<file path="config.mk">
export PLATFORM = asap7
export DESIGN_NAME = uart_imem_loader
export DESIGN_NICKNAME = d
export VERILOG_FILES = /design/src/rtl/loader_pkg.sv /design/src/rtl/uart_rx_byte.sv /design/src/rtl/uart_imem_loader.sv
export SDC_FILE = /design/constraint.sdc
export NUM_CORES = 1
export LEC_CHECK = 0
export ABC_AREA = 1
export BUFFER_PORTS_ARGS = -buffer_cell BUFx2_ASAP7_75t_R
export CORE_AREA = 1 1 12.9 15.5
export CORNER = TC
export DETAILED_ROUTE_END_ITERATION = 12
export DIE_AREA = 0 0 13.9 16.5
export PLACE_DENSITY = 0.73
export SLEW_MARGIN = 20
export SYNTH_ARGS = -nofsm -noshare
export SYNTH_HDL_FRONTEND = slang
export SYNTH_SLANG_ARGS = --single-unit
</file>
<file path="constraint.sdc">
# times in ps, capacitances in fF
create_clock -name clk -period 260 [get_ports clk]
set_input_delay 0 -clock clk [delete_from_list [all_inputs] [get_ports clk]]
set_output_delay 0 -clock clk [all_outputs]
set_load 2 [all_outputs]
</file>
<file path="src/rtl/loader_pkg.sv">
// Shared types and constants for the UART instruction-memory loader.
package loader_pkg;

  typedef enum logic [2:0] {
    ST_IDLE,
    ST_LEN,
    ST_DATA,
    ST_CSUM,
    ST_DONE,
    ST_ERR
  } state_e;

  typedef enum logic [1:0] {
    RX_IDLE,
    RX_START,
    RX_DATA,
    RX_STOP
  } rx_state_e;

  localparam int         BYTES_PER_WORD = 4;
  localparam logic [7:0] CSUM_INIT      = 8'h00;

endpackage

</file>
<file path="src/rtl/uart_rx_byte.sv">
// 8N1 UART receiver: 2-flop synchroniser, mid-bit sampling, one-cycle byte strobe.
module uart_rx_byte
  import loader_pkg::*;
#(
  parameter int CLKS_PER_BIT = 868
) (
  input  logic       clk,
  input  logic       rst,
  input  logic       rx,
  output logic       byte_valid,
  output logic [7:0] byte_data,
  output logic       frame_err
);

  localparam int               CNT_W = $clog2(CLKS_PER_BIT + 1);
  localparam logic [CNT_W-1:0] HALF  = CNT_W'(CLKS_PER_BIT / 2);
  localparam logic [CNT_W-1:0] FULL  = CNT_W'(CLKS_PER_BIT);
  localparam logic [CNT_W-1:0] ONE   = CNT_W'(1);

  logic             rx_s1_q, rx_s2_q;
  rx_state_e        rx_st_q, rx_st_d;
  logic [CNT_W-1:0] cnt_q, cnt_d;
  logic [2:0]       bit_q, bit_d;
  logic [7:0]       sh_q, sh_d;
  logic [1:0]       flush_q, flush_d;
  logic             armed_q, armed_d;
  logic             bv_q, bv_d;
  logic             fe_q, fe_d;

  assign byte_valid = bv_q;
  assign byte_data  = sh_q;
  assign frame_err  = fe_q;

  // Bit-timing state machine; armed_q means the line has been seen idle-high since reset or a bad stop bit.
  always_comb begin
    rx_st_d = rx_st_q;
    cnt_d   = cnt_q;
    bit_d   = bit_q;
    sh_d    = sh_q;
    armed_d = armed_q;
    flush_d = flush_q;
    bv_d    = 1'b0;
    fe_d    = 1'b0;
    if (flush_q != 2'd2) flush_d = flush_q + 2'd1;
    case (rx_st_q)
      RX_IDLE: begin
        if (armed_q && !rx_s2_q) begin
          rx_st_d = RX_START;
          cnt_d   = ONE;
          armed_d = 1'b0;
        end else if (flush_q == 2'd2 && rx_s2_q) begin
          armed_d = 1'b1;
        end
      end
      RX_START: begin
        if (cnt_q == HALF) begin
          if (!rx_s2_q) begin
            rx_st_d = RX_DATA;
            cnt_d   = ONE;
            bit_d   = 3'd0;
          end else begin
            rx_st_d = RX_IDLE;
            armed_d = 1'b1;
          end
        end else begin
          cnt_d = cnt_q + ONE;
        end
      end
      RX_DATA: begin
        if (cnt_q == FULL) begin
          sh_d  = {rx_s2_q, sh_q[7:1]};
          cnt_d = ONE;
          bit_d = bit_q + 3'd1;
          if (bit_q == 3'd7) rx_st_d = RX_STOP;
        end else begin
          cnt_d = cnt_q + ONE;
        end
      end
      RX_STOP: begin
        if (cnt_q == FULL) begin
          rx_st_d = RX_IDLE;
          if (rx_s2_q) begin
            bv_d    = 1'b1;
            armed_d = 1'b1;
          end else begin
            fe_d = 1'b1;
          end
        end else begin
          cnt_d = cnt_q + ONE;
        end
      end
      default: rx_st_d = RX_IDLE;
    endcase
  end

  // Synchroniser and receiver state registers.
  always_ff @(posedge clk) begin
    if (rst) begin
      rx_s1_q <= 1'b1;
      rx_s2_q <= 1'b1;
      rx_st_q <= RX_IDLE;
      cnt_q   <= '0;
      bit_q   <= '0;
      sh_q    <= '0;
      flush_q <= '0;
      armed_q <= 1'b0;
      bv_q    <= 1'b0;
      fe_q    <= 1'b0;
    end else begin
      rx_s1_q <= rx;
      rx_s2_q <= rx_s1_q;
      rx_st_q <= rx_st_d;
      cnt_q   <= cnt_d;
      bit_q   <= bit_d;
      sh_q    <= sh_d;
      flush_q <= flush_d;
      armed_q <= armed_d;
      bv_q    <= bv_d;
      fe_q    <= fe_d;
    end
  end

endmodule

</file>
<file path="src/rtl/uart_imem_loader.sv">
// Boot loader: receives a LEN/DATA/CSUM framed image over UART and writes it into instruction memory.
module uart_imem_loader
  import loader_pkg::*;
#(
  parameter int CLKS_PER_BIT = 868,
  parameter int ADDR_W       = 6
) (
  input  logic              clk,
  input  logic              rst,
  input  logic              rx,
  input  logic              skip,
  output logic              imem_we,
  output logic [ADDR_W-1:0] imem_addr,
  output logic [31:0]       imem_wdata,
  output logic              core_hold,
  output logic              done,
  output logic              error,
  output logic [ADDR_W:0]   words_loaded
);

  localparam int         CNT_W = ADDR_W + 1;
  localparam logic [8:0] CAP   = 9'(1 << ADDR_W);

  logic       byte_valid;
  logic [7:0] byte_data;
  logic       frame_err;

  uart_rx_byte #(.CLKS_PER_BIT(CLKS_PER_BIT)) u_rx (
    .clk        (clk),
    .rst        (rst),
    .rx         (rx),
    .byte_valid (byte_valid),
    .byte_data  (byte_data),
    .frame_err  (frame_err)
  );

  state_e           state_q, state_d;
  logic [CNT_W-1:0] len_q, len_d;
  logic [1:0]       idx_q, idx_d;
  logic [7:0]       acc_q, acc_d;
  logic [23:0]      wbuf_q, wbuf_d;
  logic             we_q, we_d;
  logic [31:0]      wdata_q, wdata_d;
  logic [CNT_W-1:0] wl_q, wl_d;
  logic             hold_q, hold_d;
  logic             done_q, done_d;
  logic             err_q, err_d;

  assign imem_we      = we_q;
  assign imem_addr    = wl_q[ADDR_W-1:0];
  assign imem_wdata   = wdata_q;
  assign core_hold    = hold_q;
  assign done         = done_q;
  assign error        = err_q;
  assign words_loaded = wl_q;

  // Frame parser: word assembly, checksum, and write sequencing. The word count advances
  // during the write cycle so imem_addr still shows the slot being written.
  always_comb begin
    state_d = state_q;
    len_d   = len_q;
    idx_d   = idx_q;
    acc_d   = acc_q;
    wbuf_d  = wbuf_q;
    we_d    = 1'b0;
    wdata_d = wdata_q;
    wl_d    = wl_q;
    if (we_q) wl_d = wl_q + CNT_W'(1);
    case (state_q)
      ST_IDLE: state_d = skip ? ST_DONE : ST_LEN;
      ST_LEN: begin
        if (frame_err) begin
          state_d = ST_ERR;
        end else if (byte_valid) begin
          acc_d = CSUM_INIT;
          if (byte_data == 8'd0) begin
            state_d = ST_CSUM;
          end else if ({1'b0, byte_data} > CAP) begin
            state_d = ST_ERR;
          end else begin
            len_d   = CNT_W'(byte_data);
            idx_d   = 2'd0;
            state_d = ST_DATA;
          end
        end
      end
      ST_DATA: begin
        if (frame_err) begin
          state_d = ST_ERR;
        end else if (byte_valid) begin
          acc_d = acc_q ^ byte_data;
          idx_d = idx_q + 2'd1;
          if (idx_q == 2'(BYTES_PER_WORD - 1)) begin
            we_d    = 1'b1;
            wdata_d = {byte_data, wbuf_q};
          end else begin
            wbuf_d[idx_q*8 +: 8] = byte_data;
          end
        end else if (we_q && wl_d == len_q) begin
          state_d = ST_CSUM;
        end
      end
      ST_CSUM: begin
        if (frame_err) begin
          state_d = ST_ERR;
        end else if (byte_valid) begin
          state_d = (byte_data == acc_q) ? ST_DONE : ST_ERR;
        end
      end
      default: state_d = state_q;
    endcase
    hold_d = (state_d != ST_DONE);
    done_d = (state_d == ST_DONE);
    err_d  = (state_d == ST_ERR);
  end

  // Loader FSM and registered outputs.
  always_ff @(posedge clk) begin
    if (rst) begin
      state_q <= ST_IDLE;
      len_q   <= '0;
      idx_q   <= '0;
      acc_q   <= CSUM_INIT;
      wbuf_q  <= '0;
      we_q    <= 1'b0;
      wdata_q <= '0;
      wl_q    <= '0;
      hold_q  <= 1'b1;
      done_q  <= 1'b0;
      err_q   <= 1'b0;
    end else begin
      state_q <= state_d;
      len_q   <= len_d;
      idx_q   <= idx_d;
      acc_q   <= acc_d;
      wbuf_q  <= wbuf_d;
      we_q    <= we_d;
      wdata_q <= wdata_d;
      wl_q    <= wl_d;
      hold_q  <= hold_d;
      done_q  <= done_d;
      err_q   <= err_d;
    end
  end

endmodule

</file>
### Word-level counts from Yosys, hierarchy flattened

Cells that the tools add are included.

| cells by class | value |
|---|---|
| add/subtract/negate cells | 6 |
| order comparisons | 1 |
| equality and inequality tests | 32 |
| shifts and indexed selects | 2 |
| muxes and demuxes | 52 |
| bitwise gates (word level) | 9 |
| reduce and logical (&&, ||, !) cells | 22 |

Operator list:

| cell | number |
|---|---|
| 10-bit 2-to-1 mux | 5 |
| 10-bit case mux with 4 select lines | 1 |
| 3-bit 2-to-1 mux | 13 |
| 5-bit negation with 34-bit output | 1 |
| 8-bit by 34-bit variable shift with 24-bit output (first input constant) | 1 |
| 8-bit by 34-bit indexed part select with 24-bit output | 1 |
| 8-bit 2-to-1 mux | 4 |
| 24-bit bitwise mux | 1 |
| 2-bit 2-to-1 mux | 12 |
| 8-bit case mux with 2 select lines | 1 |
| 4-bit AND reduction | 4 |
| 5-bit AND reduction | 3 |
| 2-bit by 1-bit inequality test with 1-bit output (second input constant) | 7 |
| 2-bit inequality test (second input constant) | 7 |
| 3-bit case mux with 4 select lines | 1 |
| 10-bit by 1-bit adder with 10-bit output (second input constant) | 1 |
| 10-bit equality test (second input constant) | 1 |
| 10-bit by 9-bit equality test with 1-bit output (second input constant) | 1 |
| 3-bit equality test (second input constant) | 3 |
| 1-bit 2-to-1 mux | 9 |
| 2-bit equality test (second input constant) | 4 |
| 8-bit equality test | 1 |
| 8-bit by 7-bit > comparator with 1-bit output (second input constant) | 1 |
| 8-bit zero test | 1 |
| 27 further kinds | 40 |

| storage, ports and cells | value |
|---|---|
| register bits after elaboration | 117 |
| word-level logic and storage cells | 145 |

### Logic depth before layout (Yosys ltp)

Gate-level depths: netlist (run 1).

| logic depth | value |
|---|---|
| depth after elaboration | 9 |
| gate-level depth with buffers | 12 |
| depth with buffers taken out | 11 |

### Hierarchy

A second synthesis (run 1) with hierarchy kept.

| unflattened totals | value |
|---|---|
| cells, all modules | 704 |
| area, all modules | 88.282 µm² |

Modules (own cells, without submodules):

| module | instances | cells an instance | area each (µm²) | sequential area each (µm²) |
|---|---|---|---|---|
| uart_imem_loader | 1 | 501 | 62.709 | 25.369 |
| uart_rx_byte | 1 | 203 | 25.573 | 8.748 |

### Worst setup path after synthesis (run 1)

No wires, ideal clock.

| path | value |
|---|---|
| path type | register to register |
| start point | reg u_rx.cnt_q[0] |
| end point | reg u_rx.cnt_q[2] |
| library setup time | 21.5 ps |
| arrival time | 269.1 ps |
| required time | 238.5 ps |
| path slack | -30.7 ps |
| stages on the path, launching flop included | 10 |
| cell sequence | DFFHQNx1 AND2x2 AND5x1 NAND2x1 INVx1 AO21x1 NOR2x2 INVx4 NAND2x1 AOI21x1 |

| on the way | value |
|---|---|
| word-level cells in the longest chain between the ends | 3 |

RTL lines:

| element | RTL line | text |
|---|---|---|
| start, declared | uart_rx_byte.sv:22 | `logic [CNT_W-1:0] cnt_q, cnt_d;` |
| start signal, assigned | uart_rx_byte.sv:113 | `cnt_q <= cnt_d;` |
| 10-bit by 1-bit adder with 10-bit output (tied with other cells) | uart_rx_byte.sv:66, uart_rx_byte.sv:76, uart_rx_byte.sv:89 |  |
| 10-bit 2-to-1 mux (tied with other cells) | uart_rx_byte.sv:80 | `if (cnt_q == FULL) begin` |
| 10-bit case mux with 4 select lines / 3-bit AND reduction (equally long branches) | - |  |

Parallel ways exist; a longest one is shown, timed or not. The select of a mux whose other input is x is not followed.
A chain may end at the register's enable or synchronous reset.

### Final worst setup path (run 1)

| path | value |
|---|---|
| start point | reg wl_q[1], in the netlist words_loaded[1] |
| end point | reg state_q[0] |

| on the way | value |
|---|---|
| word-level cells in the longest chain between the ends | 8 |

RTL lines:

| element | RTL line | text |
|---|---|---|
| start, declared | uart_imem_loader.sv:44 | `logic [CNT_W-1:0] wl_q, wl_d;` |
| start signal, assigned | uart_imem_loader.sv:139 | `wl_q <= wl_d;` |
| 7-bit by 1-bit adder with 7-bit output | uart_imem_loader.sv:68 | `if (we_q) wl_d = wl_q + CNT_W'(1);` |
| 7-bit 2-to-1 mux (*) | uart_imem_loader.sv:68 |  |
| 7-bit equality test (*) | uart_imem_loader.sv:99 | `end else if (we_q && wl_d == len_q) begin` |
| 1-bit logical AND (*) | uart_imem_loader.sv:99 |  |
| 3-bit 2-to-1 mux (*) | uart_imem_loader.sv:99 |  |
| 3-bit 2-to-1 mux (*) | uart_imem_loader.sv:90 | `end else if (byte_valid) begin` |
| 3-bit 2-to-1 mux (*) | uart_imem_loader.sv:88 | `if (frame_err) begin` |
| 3-bit case mux with 4 select lines (*) | uart_imem_loader.sv:69 | `case (state_q)` |
| end signal, assigned | uart_imem_loader.sv:132 | `state_q <= state_d;` |
| end, declared | uart_imem_loader.sv:37 | `state_e state_q, state_d;` |

Mark *: on every way between the ends. The rest lies on a longest branch, timed or not.

==> run_results.csv, run 1 <==
group,metric,value,unit
sta,worst_slew_pin_slew,118,ps
clock_network,cts_buffers,17,
yosys,syn_area_per_cell,0.127,µm²
clock_network,cts_tree,"done",
drt,vias,5758,
yosys,ys_ff_latch,117,
floorplanning,die_h,16.5,µm
drt,wire_per_inst,1.60,µm
pwr,p_comb_share,8.8,%
worst_setup_path,crit_path_end_kind,"register",
grt,grt_max_degree,70,
final_layout,finalNetCount,814,
final_layout,fin_cells,929,
final_layout,antenna_cells,0,
pwr,p_leak,120,nW
placement,gp_congestion,0.535,
sta,rsz0062_at_grt,"yes",
clock_network,clock-sinks,117,
final_layout,area_growth,25.2,%
final_layout,nFillCells,851,
sta,fmax,3620,MHz
final_layout,regArea,34.1,µm²
run,cap_violations,0,
yosys,syn_inst,670,
drt,drt_iter0_drc,100,
sta,hold_violations,0,
sta,worst_slack,-16.0,ps
drt,drc,0,
floorplanning,num_io_pins,53,
yosys,synth_area,84.8,µm²
floorplanning,die_x,13.9,µm
pwr,clkPwrFrac,47.9,%
drt,vias_per_cell,6.20,
worst_setup_path,setup.worst_path.class,"reg -> reg",
floorplanning,num_rows,53,
drt,wirelength,1.49,mm
floorplanning,start_util,50.1,%
placement,port_buffers,52,
clock_network,cts_buffer_depth,2,
placement,dp_hpwl,1.06,mm
clock_network,htreeDepth,4,
pwr,power_density,12100,nW/µm²
drt,firstDrtPassIters,4,
drt,postRouteAntennaNets,0,
yosys,yosysWarningCount,1,
clock_network,clockRootBuffer,"BUFx4",
final_layout,multi_input_area,42.8,µm²
sta,skew,4.90,ps
pwr,p_sw,0.000289,W
floorplanning,core_area,169,µm²
grt,grt_pass1_wl,2.44,mm
sta,min_period_over_period,106,%
pwr,ir_drop,4830,µV
final_layout,drive_gt1_share,43.7,%
sta,finalSetupViolCount,33,
yosys,synthDistinctLibCells,34,
sta,finalMaxSlewViolations,0,
outcome,status,"finished with violations",
pwr,p_int,0.000993,W
clock_network,clock_latency,82,ps
worst_setup_path,arrival,346,ps
sta,max-slew-margin-rel,63.3,%
yosys,synth-seq-area-share,40.2,%
floorplanning,die-area,229,µm²
yosys,syn_nets,674,
placement,place_inst,867,
grt,grt_overflow,0,
sta,timing.final.crit_period,276,ps
worst_setup_path,crit_required,330,ps
grt,grt_pass1_vias,5595,
clock_network,clk_pin_slew,14,ps
pwr,power.total,0.00128,W
outcome,failed_checks,"negative setup slack",
worst_setup_path,critPathMaxFanout,3,
grt,gr-usage-all-layers,8.24,%
worst_hold_path,hp-class,"in -> reg",
pwr,pwr-share-seq,43.3,%
pwr,switching_share,22.5,%
worst_setup_path,start_kind,"register",
==> metrics by stage <==
stage | setup slack [ps] | cell area [µm²] | utilization, % | TNS [ps] | hold WS [ps]
floorplan | -21.1 | 86.4 | - | -1108 | 10.1
global placement | -12.5 | 97.0 | 57.3 | -77.9 | 26.4
detailed placement | -16.9 | 97.0 | 57.3 | -162 | 26.6
CTS | -16.5 | 105 | 61.8 | -188 | 0.627
global route | -31.1 | 106 | 62.7 | -529 | 1.34
finish | -16.0 | 106 | 62.7 | -228 | 2.36
==> per-layer routing <==
metal  vias up  track usage [%]  routed length [µm]
M1        2444                -                   -
M2        3099             16.6                 565
M3         176             18.0                 790
M4          39             2.59                  96
M5           0             2.85                  37
M6           0                0                   0
M7           -                0                   0
==> cell usage after synthesis <==
master | count | share of area [%]
NOR2x2 | 2 | 0.34
AND5x1 | 1 | 0.14
BUFx2 | 35 | 3.0
NAND3x1 | 11 | 2.1
BUFx3 | 6 | 0.62
AOI21x1 | 39 | 5.4
AO32x1 | 1 | 0.14
INVx1 | 109 | 5.6
NAND2x2 | 2 | 0.34
INVx2 | 8 | 0.55
XNOR2x2 | 9 | 1.7
XOR2x2 | 6 | 1.1
NOR2x1 | 37 | 3.8
AOI211x1 | 10 | 2.1
NOR3x2 | 1 | 0.34
INVx4 | 1 | 0.10
BUFx6f | 4 | 0.69
OR2x2 | 3 | 0.31
OR4x1 | 3 | 0.36
OAI22x1 | 1 | 0.17
OA21x2 | 22 | 2.6
XOR2x1 | 1 | 0.21
NAND2x1 | 95 | 9.8
NOR3x1 | 2 | 0.38
AND3x1 | 16 | 1.7
OAI21x1 | 16 | 2.2
AND4x1 | 7 | 0.84
BUFx4f | 2 | 0.28
OA211x2 | 62 | 8.5
DFFHQNx1 | 117 | 40
AND2x2 | 12 | 1.2
AND4x2 | 2 | 0.28
AO21x1 | 19 | 2.0
OR3x1 | 8 | 0.83
==> path summary, 6_finish.rpt <==
| check | to | slack, ps | depth (start not counted) | startpoint |
|---|---|---|---|---|
| setup reg to reg | state_q[0]$_SDFF_PP0_ | -16 | 11 | words_loaded[1]$_SDFF_PP0_ |
| hold / removal | u_rx.flush_q[0]$_SDFFE_PP0P_ | 2 | 5 | rst |
| hold reg to reg | wbuf_q[13]$_SDFFE_PP0P_ | 55 | 1 | wbuf_q[13]$_SDFFE_PP0P_ |
| setup / recovery | state_q[0]$_SDFF_PP0_ | -16 | 11 | words_loaded[1]$_SDFF_PP0_ |
==> worst max-delay path, stage by stage (launching register included) <==
cell and delay, ps:
DFFHQNx1 61, BUFx3 26, NOR3x2 15, NAND2x2 20
XOR2x1 36, NAND2x2 16, INVx2 10, NOR2x1 13
NAND3x1 15, AOI21x1 13, OAI21x1 22, NOR2x1 15
==> timing repair <==
| item | 4_1_cts | 5_1_grt |
|---|---|---|
| setup endpoints to repair | 30 | 66 |
| hold endpoints to repair | 36 | 0 |
| cloned | 2 | 1 |
| gates resized for setup | 12 | 13 |
| setup buffers | 9 | 7 |
| pin swaps | 19 | 27 |
| hold buffers | 11 | 0 |
==> registers in the layout, indices dropped and copies added, names as in the netlist, 3 cells and up <==
| name | count |
|---|---|
| state_q | 3 |
| imem_wdata | 32 |
| wbuf_q | 24 |
| len_q | 7 |
| words_loaded | 7 |
| u_rx.byte_data | 8 |
| u_rx.cnt_q | 10 |
| u_rx.bit_q | 3 |
| acc_q | 8 |
==> placed cells by master, fill, tap and decap left out, types with 16 or more instances in the layout <==
cell type	Yosys	final
NAND2x1	95	84
BUFx10	0	22
NOR2x1	37	34
OAI21x1	16	16
OA21x2	22	22
BUFx3	6	85
AO21x1	19	18
DFFHQNx1	117	117
OA211x2	62	62
BUFx2	35	68
AOI21x1	39	39
INVx1	109	99
==> cell families after synthesis <==
kind of cell	Yosys count	share of synthesized area [%]
DFF	117	40.2
and+or+nand+nor	202	22.8
buffers and inverters	165	10.9
AOI/OAI and AO/OA	170	23.1
xor gates and xnor gates	16	3.04
==> layout make-up <==
cell class | count | area share, %
multi-input combinational | 388 | 40.3
sequential | 117 | 32.1
timing repair buffer | 168 | 14.4
inverter | 118 | 5.22
clock buffer | 28 | 4.75
tap | 106 | 2.91
clock inverter | 4 | 0.302
==> power by group through the flow <==
stage                     sequential, W  combinational (W)  clock, W
after floorplan                0.000573          0.0000734         0
after global placement         0.000571           0.000101         0
after detailed placement       0.000571           0.000102         0
after CTS                      0.000556           0.000111  0.000621
after global routing           0.000556           0.000118  0.000638
final                          0.000556           0.000112  0.000614
Note: power is estimated with default switching activity, not from simulation.
==> run 2: changes to the inputs <==
--- a/config.mk
+++ b/config.mk
@@ -11,6 +11,7 @@
 export CORNER = TC
 export DETAILED_ROUTE_END_ITERATION = 12
 export DIE_AREA = 0 0 13.9 16.5
+export MAX_ROUTING_LAYER = M5
 export PLACE_DENSITY = 0.73
 export SLEW_MARGIN = 20
 export SYNTH_ARGS = -nofsm -noshare
==> constraint.sdc (replaced) <==
# times in ps, capacitances in fF
create_clock -name clk -period 230 [get_ports clk]
set_input_delay 0 -clock clk [delete_from_list [all_inputs] [get_ports clk]]
set_output_delay 0 -clock clk [all_outputs]
set_load 2 [all_outputs]
==> run_results.csv, run 2 (same netlist as run 1, synthesis figures left out) <==
group,metric,value,unit
outcome,status,"finished with violations",
outcome,failed_checks,"negative setup slack",
sta,rsz0062_at_grt,"yes",
final_layout,fin_cells,967,
drt,vias_per_cell,6.25,
final_layout,final_common_cell,"DFFHQNx1",
grt,gr-usage-all-layers,11.7,%
clock_network,cts_buffer_depth,2,
sta,worst_slack,-48.1,ps
pwr,ir_drop,7660,µV
worst_setup_path,critPathMaxFanout,7,
clock_network,cts_tree,"done",
placement,gp_congestion,0.572,
floorplanning,core_area,169,µm²
floorplanning,start_util,50.1,%
worst_hold_path,min_path_cells,6,
pwr,p_comb_share,9.2,%
floorplanning,num_rows,53,
clock_network,clockRootBuffer,"BUFx4",
grt,grt_pass1_wl,2.67,mm
clock_network,clock_latency,84,ps
pwr,power.total,0.00155,W
pwr,p_leak,138,nW
sta,fmax,3600,MHz
grt,grt_max_degree,68,
floorplanning,die-area,229,µm²
sta,hold_violations,0,
grt,grt_pass1_vias,6040,
worst_hold_path,min_from,"rx",
floorplanning,num_io_pins,53,
final_layout,finalNetCount,854,
floorplanning,die_h,16.5,µm
clock_network,clock-sinks,117,
drt,vias,6040,
pwr,switching_share,21.9,%
worst_setup_path,crit_path_end_kind,"register",
pwr,clkPwrFrac,50.2,%
run,cap_violations,0,
final_layout,largest_reg_flops,32,
pwr,pwr-share-seq,40.5,%
placement,port_buffers,52,
drt,firstDrtPassIters,4,
drt,postRouteAntennaNets,0,
worst_setup_path,setup.worst_path.class,"reg -> reg",
worst_setup_path,arrival,346,ps
final_layout,antenna_cells,0,
worst_setup_path,rr_endpoint,"u_rx.cnt_q[5]$_SDFFE_PP0P_",
drt,wire_per_inst,1.68,µm
final_layout,drive_gt1_share,51.6,%
sta,min_period_over_period,121,%
worst_setup_path,critPathLaunch,"u_rx.cnt_q[0]$_SDFFE_PP0P_",
worst_setup_path,crit_chain,"AND2x2 -> AND5x2 -> NAND2x2 -> INVx2 -> AO21x1 -> NOR2x2 -> INVx5 -> NAND2x1 -> AOI21x1",
worst_setup_path,crit_path_top_delay_cell,"DFFHQNx1",
sta,skew,7.02,ps
placement,dp_hpwl,1.09,mm
placement,place_inst,898,
drt,drt_iter0_drc,103,
worst_setup_path,crit_required,298,ps
worst_setup_path,reg2reg_slack,-48,ps
sta,max-slew-margin-rel,78.5,%
grt,use_m3,20.5,%
drt,drc,0,
worst_setup_path,start_kind,"register",
grt,use_m4,2.64,%
sta,holdWs,6.12,ps
drt,wirelength,1.63,mm
worst_setup_path,max_stage_delay,65,ps
clock_network,cts_buffers,17,
pwr,p_sw,0.000340,W
pwr,power_density,13500,nW/µm²
sta,timing.final.crit_period,278,ps
grt,busiest_layer,"M3",
sta,finalMaxSlewViolations,0,
worst_hold_path,hp-class,"in -> reg",
clock_network,clk_pin_slew,14,ps
worst_setup_path,rr_startpoint,"u_rx.cnt_q[0]$_SDFFE_PP0P_",
sta,worst_slew_pin_slew,68.8,ps
floorplanning,die_x,13.9,µm
pwr,p_int,0.00121,W
clock_network,htreeDepth,4,
sta,finalSetupViolCount,101,
worst_hold_path,min_delay_worst_endpoint,"u_rx.rx_s1_q$_SDFF_PP1_",
final_layout,final_cell_mix,"DFFHQNx1 (117), BUFx3 (109), INVx1 (99)",
worst_setup_path,r2r_cells,9,
grt,grt_overflow,0,
grt,gr-usage-m2,17.6,%
final_layout,area_growth,35.2,%
==> run 2: layout make-up <==
class,count,area [µm²]
repair buffers,207,19.7
flip-flops and latches,117,34.1
well taps,106,3.09
clock buffers,28,5.83
multi-input cells,389,46.1
inverters,118,5.58
fillers,765,54.6
clock inverters,2,0.175
==> run 2: per-layer routing <==
layer,wire length (µm),up-vias
M6,0,0
M7,0,-
M4,94,40
M5,40,0
M1,-,2519
M2,601,3269
M3,891,212
==> run 2: power by group through the flow <==
stage,combinational [W],sequential (W),clock (W)
2_1_floorplan,0.0000829,0.000647,0
3_3_place_gp,0.000116,0.000646,0
3_5_place_dp,0.000117,0.000646,0
4_1_cts,0.000133,0.000629,0.000784
5_1_grt,0.000149,0.000628,0.000804
6_report,0.000143,0.000629,0.000779
==> run 2: worst max path at each step <==
stage                                             to  slack, ps  depth (start not counted)
after CTS                      state_q[0]$_SDFF_PP0_        -42                         10
after global routing                error$_SDFF_PP0_        -57                         10
after detailed placement  u_rx.cnt_q[5]$_SDFFE_PP0P_        -45                          9
after global placement          core_hold$_SDFF_PP1_        -43                          9
final                     u_rx.cnt_q[5]$_SDFFE_PP0P_        -48                          9
after floorplan           u_rx.cnt_q[2]$_SDFFE_PP0P_        -51                          9
==> run 2: repair_timing <==
item	CTS	global route
hold endpoints to repair	50	0
setup buffers	11	7
gates cloned	9	3
gates resized for setup	73	43
pin swaps	51	37
setup endpoints to repair	98	113
hold buffers	12	0
==> run 2: critical path: cells and delay by family (launching register included) <==
kind                   cells  cell delay (ps)
and+or+nand+nor            5              124
buffers and inverters      2               34
AOI/OAI and AO/OA          2               36
DFF                        1               65
==> run 2: per-stage QoR <==
stage                     setup slack (ps)  cell area (µm²)  setup TNS, ps  utilization, %
after floorplan                      -51.1             86.4          -4064               -
after global placement               -42.6             99.6          -1872            58.9
after detailed placement             -45.1             99.6          -2071            58.9
after CTS                            -42.3              112          -1935            66.3
after global routing                 -56.6              115          -3321            67.7
final                                -48.1              115          -2589            67.7
==> run 3: changes to the inputs <==
--- a/config.mk
+++ b/config.mk
@@ -11,6 +11,7 @@
 export CORNER = TC
 export DETAILED_ROUTE_END_ITERATION = 12
 export DIE_AREA = 0 0 13.9 16.5
+export GPL_TIMING_DRIVEN = 0
 export MAX_ROUTING_LAYER = M5
 export PLACE_DENSITY = 0.73
 export SLEW_MARGIN = 20
==> run_results.csv, run 3 (same netlist as run 1, synthesis figures left out) <==
group,metric,value,unit
outcome,status,"finished with violations",
outcome,failed_checks,"negative setup slack",
worst_setup_path,crit_required,299,ps
drt,m4_length,102,µm
pwr,ir_drop,5190,µV
drt,postRouteAntennaNets,0,
sta,hold_violations,0,
clock_network,cts_buffer_depth,2,
sta,fmax,3600,MHz
grt,grt_pass1_vias,5943,
grt,grt_overflow,0,
final_layout,final_common_cell,"DFFHQNx1",
clock_network,cts_buffers,17,
clock_network,clockRootBuffer,"BUFx4",
drt,wl_m3,951,µm
drt,vias_per_cell,6.43,
sta,max-slew-margin-rel,77.4,%
placement,dp_hpwl,1.08,mm
grt,gr-usage-all-layers,12.6,%
final_layout,largest_reg_flops,32,
drt,wirelength,1.75,mm
clock_network,htreeDepth,4,
sta,timing.final.crit_period,277,ps
drt,drc,0,
final_layout,final_area,114,µm²
final_layout,antenna_cells,0,
worst_hold_path,hp-class,"in -> reg",
floorplanning,die-area,229,µm²
sta,finalSetupViolCount,103,
drt,m2_length,648,µm
floorplanning,start_util,50.1,%
final_layout,fin_util,67.6,%
floorplanning,num_io_pins,53,
clock_network,clock-sinks,117,
sta,skew,4.64,ps
worst_setup_path,arrival,346,ps
grt,grt_pass1_wl,2.83,mm
final_layout,nFillCells,789,
sta,finalMaxSlewViolations,0,
sta,worst_slew_pin_slew,72.4,ps
worst_setup_path,critPathMaxFanout,4,
sta,rsz0062_at_grt,"yes",
sta,min_period_over_period,121,%
floorplanning,die_x,13.9,µm
worst_setup_path,start_kind,"register",
pwr,power.total,0.00141,W
floorplanning,core_area,169,µm²
grt,grt_max_degree,17,
pwr,pwr-share-seq,44.5,%
final_layout,area_growth,34.9,%
final_layout,final_cell_mix,"DFFHQNx1 (115), INVx1 (95), BUFx2 (86)",
worst_setup_path,setup.worst_path.class,"reg -> reg",
run,cap_violations,0,
pwr,p_int,0.00108,W
drt,wire_per_inst,1.82,µm
drt,firstDrtPassIters,4,
clock_network,clock_latency,82,ps
pwr,p_comb_share,9.4,%
floorplanning,num_rows,53,
placement,gp_congestion,0.590,
placement,placed_area,93.3,µm²
pwr,power_density,12400,nW/µm²
pwr,p_sw,0.000336,W
drt,drt_iter0_drc,92,
sta,worst_slack,-47.5,ps
drt,vias,6177,
final_layout,drive_gt1_share,51.1,%
clock_network,clk_pin_slew,14,ps
worst_setup_path,crit_path_end_kind,"register",
pwr,p_leak,142,nW
placement,post-place-ws,-70.7,ps
floorplanning,die_h,16.5,µm
final_layout,finalNetCount,846,
pwr,clkPwrFrac,46.0,%
clock_network,cts_tree,"done",
pwr,switching_share,23.8,%
placement,port_buffers,51,
-- run 3: worst paths after layout --
path | slack [ps] | startpoint | cells past startpoint | to
worst max-delay path | -47 | u_rx.cnt_q[1]$_SDFFE_PP0P_ | 9 | u_rx.cnt_q[4]$_SDFFE_PP0P_
worst min-delay path | 11 | rx | 6 | u_rx.rx_s1_q$_SDFF_PP1_
worst max register to register | -47 | u_rx.cnt_q[1]$_SDFFE_PP0P_ | 9 | u_rx.cnt_q[4]$_SDFFE_PP0P_
worst min register to register | 43 | u_rx.rx_s1_q$_SDFF_PP1_ | 1 | u_rx.rx_s2_q$_SDFF_PP1_
-- run 3: area by class of cell --
class,count,area (µm²),share of cell area (%)
repair buffers,153,14.9,13.0
multi-input cells,388,45.2,39.6
clock inverters,6,0.467,0.408
inverters,118,5.79,5.06
well taps,106,3.09,2.70
flip-flops and latches,117,34.1,29.9
plain buffers,47,6.24,5.46
clock buffers,26,4.51,3.94
-- run 3: metrics by stage --
step / hold WS, ps / std cells / TNS, ps
6_report: 10.6 / 961 / -3245
4_1_cts: 6.26 / 948 / -2681
2_1_floorplan: 10.1 / 670 / -4064
3_5_place_dp: 27.6 / 827 / -5925
5_1_grt: 6.82 / 961 / -3956
3_3_place_gp: 27.3 / 827 / -5584
-- run 3: power by group through the flow --
stage	sequential, W	clock [W]	combinational (W)
4_1_cts	0.000629	0.000655	0.000132
3_5_place_dp	0.000649	0	0.0000954
6_report	0.000629	0.000650	0.000133
5_1_grt	0.000629	0.000678	0.000139
2_1_floorplan	0.000647	0	0.0000829
3_3_place_gp	0.000649	0	0.0000942
-- run 3: routing by layer --
layer  up-vias  track usage (%)  share of wire [%]
M6           0                -                  0
M5           0             3.05                2.5
M3         236             21.6                 54
M4          40             2.42                5.8
M2        3396             19.6                 37
M7           -                -                  0
M1        2505                -                  -
-- run 3: repair_timing --
action / 4_1_cts / 5_1_grt
pin swaps: 56 / 27
setup endpoints to repair: 104 / 109
cloned: 10 / 0
setup buffers: 67 / 14
hold endpoints to repair: 37 / 0
resized for setup: 129 / 26
hold buffers: 12 / 0
-- run 3: worst max-delay path, stage by stage, from the launching register on --
cell and delay [ps]:
DFFHQNx1 64, AND2x2 30, AND5x2 40, NAND2x2 12, INVx2 10, AO21x1 24
NOR2x2 24, BUFx6f 26, NOR2x1 10, OA21x2 21
